## src/rtl/nic_host_sequencer.sv

```systemverilog
// Processor-side sequencer for one ring NIC: polls NIC status and moves words between local
// TX/RX queues and the NIC buffers over a single shared register port, round-robin between sides.
module nic_host_sequencer #(
   parameter int TX_DEPTH   = 4,
   parameter int RX_DEPTH   = 4,
   parameter int STATUS_BIT = 63
) (
   input  logic        clk,
   input  logic        reset,
   input  logic        tx_valid,
   output logic        tx_ready,
   input  logic [0:63] tx_data,
   output logic        rx_valid,
   input  logic        rx_ready,
   output logic [0:63] rx_data,
   output logic [0:1]  nic_addr,
   output logic [0:63] nic_d_in,
   input  logic [0:63] nic_d_out,
   output logic        nic_en,
   output logic        nic_wr_en,
   output logic        busy
);

   localparam int DATA_W = 64;
   localparam int TXA    = $clog2(TX_DEPTH);
   localparam int RXA    = $clog2(RX_DEPTH);
   localparam logic [TXA:0] TX_FULL_CNT = (TXA+1)'(TX_DEPTH);
   localparam logic [RXA:0] RX_FULL_CNT = (RXA+1)'(RX_DEPTH);
   localparam logic RR_TX = 1'b0;
   localparam logic RR_RX = 1'b1;

   typedef enum logic [2:0] {
      IDLE, RX_STAT, RX_CHK, RX_RD, RX_CAP, TX_STAT, TX_CHK, TX_WR
   } state_t;

   state_t state;
   logic   rr_last;

   logic [0:DATA_W-1] tx_mem [TX_DEPTH];
   logic [0:DATA_W-1] rx_mem [RX_DEPTH];
   logic [TXA-1:0]    tx_wr_ptr, tx_rd_ptr;
   logic [RXA-1:0]    rx_wr_ptr, rx_rd_ptr;
   logic [TXA:0]      tx_count;
   logic [RXA:0]      rx_count;

   logic tx_push, tx_pop, rx_push, rx_pop;
   logic tx_ok, rx_ok;

   assign tx_ok   = (tx_count != '0);
   assign rx_ok   = (rx_count < RX_FULL_CNT);
   assign tx_push = tx_valid & tx_ready;
   assign tx_pop  = ~reset & (state == TX_WR);
   // RX_CAP only happens after IDLE saw a free slot; the PE can only free more
   assign rx_push = ~reset & (state == RX_CAP);
   assign rx_pop  = rx_valid & rx_ready;

   // Moore decodes, forced quiet while reset is held
   assign tx_ready  = ~reset & (tx_count != TX_FULL_CNT);
   assign rx_valid  = ~reset & (rx_count != '0);
   assign rx_data   = rx_mem[rx_rd_ptr];
   assign busy      = ~reset & (state != IDLE);
   assign nic_en    = ~reset & ((state == RX_STAT) | (state == RX_RD) |
                                (state == TX_STAT) | (state == TX_WR));
   assign nic_wr_en = ~reset & (state == TX_WR);
   assign nic_d_in  = (~reset && state == TX_WR) ? tx_mem[tx_rd_ptr] : '0;

   always_comb begin
      nic_addr = 2'b00;
      if (!reset) begin
         case (state)
            RX_STAT: nic_addr = 2'b01;
            TX_STAT: nic_addr = 2'b11;
            TX_WR:   nic_addr = 2'b10;
            default: nic_addr = 2'b00;
         endcase
      end
   end

   always_ff @(posedge clk) begin
      if (tx_push) tx_mem[tx_wr_ptr] <= tx_data;
      if (rx_push) rx_mem[rx_wr_ptr] <= nic_d_out;
   end

   always_ff @(posedge clk) begin
      if (reset) begin
         tx_wr_ptr <= '0;
         tx_rd_ptr <= '0;
         tx_count  <= '0;
         rx_wr_ptr <= '0;
         rx_rd_ptr <= '0;
         rx_count  <= '0;
      end else begin
         if (tx_push) tx_wr_ptr <= tx_wr_ptr + TXA'(1);
         if (tx_pop)  tx_rd_ptr <= tx_rd_ptr + TXA'(1);
         if (tx_push && !tx_pop)      tx_count <= tx_count + (TXA+1)'(1);
         else if (!tx_push && tx_pop) tx_count <= tx_count - (TXA+1)'(1);
         if (rx_push) rx_wr_ptr <= rx_wr_ptr + RXA'(1);
         if (rx_pop)  rx_rd_ptr <= rx_rd_ptr + RXA'(1);
         if (rx_push && !rx_pop)      rx_count <= rx_count + (RXA+1)'(1);
         else if (!rx_push && rx_pop) rx_count <= rx_count - (RXA+1)'(1);
      end
   end

   // Status reads return data one cycle later, so each *_CHK state samples nic_d_out
   always_ff @(posedge clk) begin
      if (reset) begin
         state   <= IDLE;
         rr_last <= RR_TX;
      end else begin
         case (state)
            IDLE: begin
               if (rx_ok && tx_ok) state <= (rr_last == RR_RX) ? TX_STAT : RX_STAT;
               else if (rx_ok)     state <= RX_STAT;
               else if (tx_ok)     state <= TX_STAT;
               else                state <= IDLE;
            end
            RX_STAT: state <= RX_CHK;
            RX_CHK: begin
               rr_last <= RR_RX;
               state   <= nic_d_out[STATUS_BIT] ? RX_RD : IDLE;
            end
            RX_RD:   state <= RX_CAP;
            RX_CAP:  state <= IDLE;
            TX_STAT: state <= TX_CHK;
            TX_CHK: begin
               rr_last <= RR_TX;
               state   <= nic_d_out[STATUS_BIT] ? IDLE : TX_WR;
            end
            TX_WR:   state <= IDLE;
            default: state <= IDLE;
         endcase
      end
   end

endmodule

```

## config.mk

```make
export PLATFORM = asap7
export DESIGN_NAME = nic_host_sequencer
export DESIGN_NICKNAME = d
export VERILOG_FILES = /design/src/rtl/nic_host_sequencer.sv
export SDC_FILE = /design/constraint.sdc
export NUM_CORES = 1
export LEC_CHECK = 0
export ABC_AREA = 1
export BUFFER_PORTS_ARGS = -buffer_cell BUFx4_ASAP7_75t_R
export CORE_MARGIN = 1.2
export CORE_UTILIZATION = 42
export CORNER = WC
export DETAILED_ROUTE_END_ITERATION = 7
export PLACE_DENSITY_LB_ADDON = 0.05
export SLEW_MARGIN = 10
export SYNTH_ARGS = -nofsm -noshare
export SYNTH_HDL_FRONTEND = slang
export SYNTH_SLANG_ARGS = --single-unit
```

## constraint.sdc

```tcl
# times in ps, capacitances in fF
create_clock -name clk -period 411 [get_ports clk]
set_clock_uncertainty 10 [all_clocks]
set_input_delay 82.2 -clock clk [delete_from_list [all_inputs] [get_ports clk]]
set_output_delay 82.2 -clock clk [all_outputs]
set_load 2 [all_outputs]
```

==> results of run 1 <==
## sequential cells by signal (all words and copies together), names as in the netlist, named ones only
| register | count |
|---|---|
| tx_count | 3 |
| rx_rd_ptr | 2 |
| state | 3 |
| tx_wr_ptr | 2 |
| rx_wr_ptr | 2 |
| tx_rd_ptr | 2 |
| rr_last | 1 |
| tx_mem | 256 |
| rx_mem | 256 |
| rx_count | 3 |
## timing repair
action	4_1_cts	5_1_grt
hold endpoints to repair	513	0
pin swaps	47	15
gates cloned	15	2
setup endpoints to repair	209	489
setup buffers	6	0
resized for setup	230	65
hold buffers	129	0
## where the power goes
part / leakage, nW / internal [mW] / switching (mW)
Sequential: 1720 / 1.64 / 0.158
Combinational: 3930 / 0.670 / 0.428
Clock: 283 / 0.516 / 0.422
## cells in the mapped netlist, drive strengths merged
master	number	area, um2
OR3	6	0.525
BUF	203	24.5
NAND2	210	18.5
AO21	902	80.5
OA21	137	14.0
AOI211	1	0.175
OR2	2	0.175
XNOR2	1	0.160
DFFHQN	534	156
AND2	9	0.787
AOI21	75	8.75
XOR2	1	0.160
NOR2	400	35.2
AND3	11	1.02
NAND3	2	0.321
OAI21	8	0.933
INV	24	1.12
## final timing paths
kind,startpoint,to,slack [ps]
setup / recovery,flop,rx_data[48],-160
hold / removal,rx_ready,rx_rd_ptr[0],10
setup reg to reg,state[1],tx_count[0],-0.6
hold reg to reg,rx_mem[3][15],rx_mem[3][15],86
## kinds of logic after synthesis
kind of cell / Yosys count / share of synthesized area, %
compound gates: 1123 / 30.5
xor+xnor: 2 / 0.0936
buf+inv: 227 / 7.48
flops: 534 / 45.4
simple gates: 640 / 16.5
## worst max-delay path, cell delays in order (launching register included)
cell	delay (ps)
DFFHQNx3	112
BUFx12f	42
BUFx12f	30
BUFx12f	26
AO21x1	30
AO21x1	35
NAND2x1	34
BUFx6f	36
## cell type report
cell class	count	area [um2]	area share [%]
multi-input cells	1765	161	39.6
flip-flops and latches	534	156	38.3
repair buffers	589	67.3	16.5
clock buffers	51	13.0	3.19
well taps	263	7.67	1.88
inverters	24	1.46	0.358
clock inverters	5	0.437	0.107
repair inverters	2	0.190	0.0465
## layer usage
layer,up-vias,track usage (%),part of all wire (%),wire length (um)
M4,194,1.93,6.5,496
M2,12700,22.7,43,3290
M5,0,1.77,2.6,201
M1,9360,-,-,-
M7,-,0,0,0
M6,0,0,0,0
M3,932,18.9,48,3620
## per-stage QoR
stage	power (mW)	worst slack, ps	setup TNS (ps)	std cells	utilization (%)
3_5_place_dp	2.86	-43.5	-5672	3025	46.1
5_1_grt	3.96	-184	-23994	3233	50.4
3_3_place_gp	2.86	-43.7	-5407	3025	46.1
2_1_floorplan	2.60	1.41	0	2526	-
4_1_cts	3.86	-167	-20811	3231	50.1
6_report	3.84	-160	-19376	3233	50.4
==> results_dict.tcl, run 1 <==
set metrics [dict create \
    die_h_um 31.0 \
    drive_gt1_share_pct 31.4 \
    cp-start-kind "flop" \
    synth_area_um2 343 \
    cp.arrival_ps 479 \
    rsz0062_at_grt "yes" \
    relSlewSlack_pct 60.1 \
    cts.clk_slew.worst_paths_ps 23 \
    num_vias 23200 \
    hold_violations 0 \
    violations "negative setup slack" \
    wire_per_inst_um 2.35 \
    insertion_delay_ps 131 \
    drt_iter0_drc 506 \
    hold_class "in2reg" \
    required_ps 319 \
    post-dp-hpwl_mm 4.98 \
    p_per_area_nw_per_um2 9420 \
    syn_avg_cell_area_um2 0.136 \
    antenna_cells 0 \
    start_util_pct 42.4 \
    io_pins 267 \
    drtPass1Iterations 4 \
    area_delta_synth_final_pct 18.9 \
    stdcell_area_um2 407 \
    fillers 4082 \
    drc 0 \
    numPortBuffers 266 \
    vdd_drop_max_uv 3370 \
    globalplace.congestion 0.541 \
    grt_pass1_vias 21800 \
    outcome "finished, violations left" \
    worst_pin_slew_ps 128 \
    overflow 0 \
    final_common_cell "AO21x1" \
    hold_slack_ps 10.5 \
    cts.sinks 534 \
    fp.dieArea_um2 959 \
    ys.warnings.count 1 \
    layout_common_cells "AO21x1 (790), DFFHQNx1 (530), NOR2x1 (395)" \
    ant_nets 0 \
    yosys_register_bits 534 \
    ff2ff_path_depth 7 \
    grt_pass1_wl_mm 11.8 \
    track_usage_pct 9.31 \
    synth_cells 2526 \
    layout_min_cycle_time_ps 571 \
    wirelength_mm 7.61 \
    cts_made_buffers 34 \
    cts_tree "built" \
    cp-end-kind "output pin" \
    setup_viol 137 \
    yosysUniqueCellTypes 28 \
    syn_nets 2658 \
    max_freq_mhz 1750 \
    hold_path_depth 3 \
    timing.final.ws_setup_ps -160 \
    period_share_pct 139 \
    crit_type "reg2out" \
    clock_path_buffers 3 \
    num_rows 105 \
    dpl-instance-area_um2 373 \
    final_nets 3082 \
    fp.dieW_um 31.0 \
    maxCapViolCount 0 \
    coreArea_um2 808 \
    ys_seq_area_share_pct 45.4 \
    slew_viol_final 0 \
    power_leakage_nw 5930 \
    htree_levels 2 \
    root_buffer "BUFx8" \
    viasPerCell 7.17 \
    worst-path-max-fanout 7 \
    grt_max_degree 46 \
]
No activity file was read; power rests on OpenSTA's default activity.
==> run 2: changes to the inputs <==
Settings changed: CTS_BUF_LIST from default to BUFx16f_ASAP7_75t_R.
==> results_dict.tcl, run 2 (synthesis gave the netlist of run 1 again) <==
set metrics [dict create \
    outcome "finished, violations left" \
    violations "negative setup slack" \
    worstReg2RegEnd "tx_count[0]" \
    wirelength_mm 7.50 \
    drc 0 \
    grt_pass1_wl_mm 11.5 \
    clock_path_buffers 3 \
    slew_viol_final 0 \
    seqCellArea_um2 156 \
    netSwitchingFraction_pct 26.4 \
    start_util_pct 42.4 \
    die_h_um 31.0 \
    ff2ff_path_depth 7 \
    io_pins 267 \
    track_usage_pct 9.14 \
    power.internal_mw 2.80 \
    final_nets 2953 \
    p_switching_mw 1.01 \
    fillers 4081 \
    cts_tree "built" \
    rsz0062_at_grt "yes" \
    regToRegSetupSlack_ps 3 \
    num_vias 22500 \
    required_ps 319 \
    grt_max_degree 46 \
    root_buffer "BUFx16f" \
    ant_nets 0 \
    antenna_cells 0 \
    globalplace.congestion 0.541 \
    worst_pin_slew_ps 130 \
    pre_cts_ws_ps -43.5 \
    cp-end-kind "output pin" \
    post-dp-hpwl_mm 4.98 \
    fp.dieArea_um2 959 \
    num_rows 105 \
    comb_power_share_pct 28.4 \
    r2r_start "state[1]" \
    power_leakage_nw 5790 \
    hold_path_end "rx_mem[0][62]" \
    numPortBuffers 266 \
    hold_path_depth 2 \
    ctsHoldBuffers 0 \
    final_common_cell "AO21x1" \
    stdcell_area_um2 398 \
    cp-start-kind "flop" \
    crit_type "reg2out" \
    relSlewSlack_pct 59.4 \
    period_share_pct 133 \
    hold_class "in2reg" \
    insertion_delay_ps 105 \
    timing.final.ws_setup_ps -136 \
    wire_per_inst_um 2.42 \
    dpl-instance-area_um2 373 \
    p_per_area_nw_per_um2 9600 \
    seqPwrFrac_pct 47.1 \
    grt_pass1_vias 21100 \
    vdd_drop_max_uv 4350 \
    top_regs "rx_mem (256), tx_mem (256)" \
    htree_levels 2 \
    hold_start "nic_d_out[1]" \
    drt_iter0_drc 451 \
    clockPowerShare_pct 24.5 \
    power_mw 3.81 \
    cts.clk_slew.worst_paths_ps 22 \
    drtPass1Iterations 4 \
    hold_violations 0 \
    layout_min_cycle_time_ps 547 \
    cts_made_buffers 34 \
    viasPerCell 7.25 \
    setup_viol 134 \
    overflow 0 \
    fp.dieW_um 31.0 \
    coreArea_um2 808 \
    multi_input_area_um2 161 \
    cts.sinks 534 \
    cp.arrival_ps 455 \
    layout_common_cells "AO21x1 (790), DFFHQNx1 (530), NOR2x1 (395)" \
    max_freq_mhz 1830 \
    maxCapViolCount 0 \
    worst-path-max-fanout 7 \
    drive_gt1_share_pct 28.0 \
    finalCoreUtilization_pct 49.2 \
    area_delta_synth_final_pct 16.0 \
]
[run 2: power by group through the flow]
stage / combinational [mW] / clock (mW) / sequential, mW
final: 1.08 / 0.934 / 1.80
after floorplan: 0.785 / 0 / 1.82
after CTS: 1.08 / 0.951 / 1.80
after global placement: 1.03 / 0 / 1.83
after global routing: 1.14 / 0.986 / 1.81
after detailed placement: 1.03 / 0 / 1.83
[run 2: stage by stage]
step,hold WS (ps),std cells,setup TNS [ps]
after floorplan,83.9,2526,0
after global placement,85.7,3025,-5407
after detailed placement,85.6,3025,-5672
after CTS,4.61,3096,-17330
after global routing,7.81,3104,-19648
final,13.1,3104,-16128
[run 2: cell type report]
| cell class | count | share of cell area (%) |
|---|---|---|
| repair buffers | 460 | 14.5 |
| inverters | 24 | 0.363 |
| well taps | 263 | 1.93 |
| clock buffers | 38 | 3.07 |
| clock inverters | 18 | 0.279 |
| flip-flops and latches | 534 | 39.2 |
| repair inverters | 2 | 0.0477 |
| multi-input cells | 1765 | 40.6 |
[run 2: how the worst max path moves through the flow]
stage / startpoint / end / slack, ps / depth (start not counted)
floorplan: state[0] / rx_mem[1][49] / 1 / 7
global placement: flop / nic_d_in[1] / -44 / 5
detailed placement: flop / nic_d_in[1] / -44 / 5
CTS: flop / rx_data[26] / -142 / 7
global route: flop / rx_data[26] / -155 / 7
finish: flop / rx_data[48] / -136 / 7
[run 2: what timing repair did]
item,4_1_cts,5_1_grt
setup buffers,6,1
cloned,9,7
resized for setup,198,93
pin swaps,50,19
endpoints found under the setup margin,185,438
[run 2: metal layers]
metal	wire, um	share of wire (%)	vias up	track usage, %
M1	-	-	9102	-
M2	3280	44	12400	22.3
M3	3520	47	882	18.2
M4	508	6.8	181	2.16
M5	200	2.7	0	1.81
M6	0	0	0	0
M7	0	0	-	0
[run 2: critical path: stages (launching register included)]
cell and delay (ps):
DFFHQNx3 112, BUFx12f 42, BUFx12f 30, BUFx12f 26, AO21x1 30, AO21x1 35
NAND2x1 34, BUFx6f 37
==> run 3: changes to the inputs <==
Settings changed: CORE_MARGIN 1.2 to 1, SKIP_CTS_REPAIR_TIMING from default to 1.
==> results_dict.tcl, run 3 (synthesis gave the netlist of run 1 again) <==
set metrics [dict create \
    drive_gt1_share_pct 29.1 \
    track_usage_pct 9.31 \
    clockPowerShare_pct 25.1 \
    crit_type "reg2out" \
    viasPerCell 7.27 \
    insertion_delay_ps 105 \
    timing.final.ws_setup_ps -146 \
    start_util_pct 42.4 \
    grt_pass1_wl_mm 11.4 \
    violations "negative setup slack" \
    maxCapViolCount 0 \
    setup_viol 517 \
    post-dp-hpwl_mm 5.15 \
    period_share_pct 136 \
    grt_pass1_vias 21100 \
    fp.dieW_um 30.6 \
    vdd_drop_max_uv 4280 \
    wire_per_inst_um 2.41 \
    path_common_cell "AO21x1" \
    worst_pin_slew_ps 134 \
    rsz0062_at_grt "yes" \
    top_regs "rx_mem (256), tx_mem (256)" \
    drtPass1Iterations 4 \
    crit_family "flip-flops" \
    path_cells "BUFx10 -> AO21x1 -> AO21x1 -> AOI21x1 -> BUFx4" \
    fillers 4047 \
    cts_made_buffers 34 \
    seqPwrFrac_pct 46.5 \
    cts_tree "built" \
    num_rows 105 \
    htree_levels 2 \
    overflow 0 \
    drt_iter0_drc 444 \
    die_h_um 30.6 \
    ant_nets 0 \
    m2_length_mm 3.26 \
    outcome "finished, violations left" \
    final_nets 2984 \
    hold_class "in2reg" \
    max_freq_mhz 1790 \
    seqCellArea_um2 156 \
    num_vias 22800 \
    layout_common_cells "AO21x1 (790), DFFHQNx1 (530), NOR2x1 (395)" \
    wl_m4_um 540 \
    power_leakage_nw 5780 \
    drc 0 \
    crit_slowest_cell "DFFHQNx3" \
    cts.sinks 534 \
    io_pins 267 \
    coreArea_um2 808 \
    layout_min_cycle_time_ps 557 \
    crit_buf_inv 2 \
    globalplace.congestion 0.539 \
    root_buffer "BUFx16f" \
    fp.dieArea_um2 934 \
    hold_violations 0 \
    numPortBuffers 266 \
    fin_setup_tns_ps -20557 \
    final_common_cell "AO21x1" \
    clock_path_buffers 3 \
    p_per_area_nw_per_um2 9700 \
    cp.arrival_ps 465 \
    power_mw 3.87 \
    cp-start-kind "flop" \
    p_switching_mw 1.03 \
    power.internal_mw 2.84 \
    antenna_cells 0 \
    routed-wl-m3_mm 3.54 \
    cts.clk_slew.worst_paths_ps 21 \
    critPathMaxStageDelay_ps 134 \
    netSwitchingFraction_pct 26.5 \
    area_delta_synth_final_pct 16.6 \
    relSlewSlack_pct 58.0 \
    required_ps 319 \
    comb_power_share_pct 28.4 \
    slew_viol_final 0 \
    cp-end-kind "output pin" \
    multi_input_area_um2 162 \
    grt_max_degree 49 \
    wirelength_mm 7.57 \
    worst-path-max-fanout 46 \
]
-- run 3: changes by cell type in the layout (fill, tap and decap cells not counted), sizes merged --
cell  change
BUF      +35
-- run 3: cell type report --
cell class / count / share of cell area (%)
timing repair buffer: 493 / 14.8
multi-input combinational: 1765 / 40.4
clock buffer: 40 / 3.21
sequential: 534 / 39.0
inverter: 24 / 0.354
clock inverter: 20 / 0.303
tap: 263 / 1.92
-- run 3: final timing paths --
path	slack (ps)	endpoint	depth (start not counted)	from
max	-146	nic_d_in[1]	5	flop
min	12	rx_mem[2][31]	2	nic_d_out[32]
max reg2reg	-28	rx_mem[3][62]	8	state[0]
min reg2reg	84	flop	2	tx_rd_ptr[1]
-- run 3: power by group through the flow --
stage / Clock (mW) / Sequential, mW / Combinational, mW
after global routing: 1.02 / 1.81 / 1.16
after global placement: 0 / 1.84 / 1.04
after floorplan: 0 / 1.82 / 0.785
final: 0.972 / 1.80 / 1.10
after detailed placement: 0 / 1.84 / 1.04
after CTS: 0.984 / 1.80 / 1.05
-- run 3: layer usage --
layer | GRT usage, % | share of wire (%) | vias up
M1 | - | - | 9168
M2 | 23.1 | 43 | 12400
M3 | 18.3 | 47 | 1013
M4 | 2.21 | 7.1 | 192
M5 | 1.92 | 3.0 | 2
M6 | 0 | 0 | 0
M7 | 0 | 0 | -
-- run 3: per-stage QoR --
step / util [%] / std cells / hold WS [ps] / area (um2) / worst slack (ps)
floorplan: - / 2526 / 83.9 / 343 / 1.41
global placement: 46.3 / 3039 / 85.9 / 375 / -36.8
detailed placement: 46.3 / 3039 / 85.8 / 375 / -36.5
CTS: 48.1 / 3099 / 0.435 / 389 / -161
global route: 49.4 / 3139 / 4.47 / 400 / -158
finish: 49.4 / 3139 / 12.0 / 400 / -146
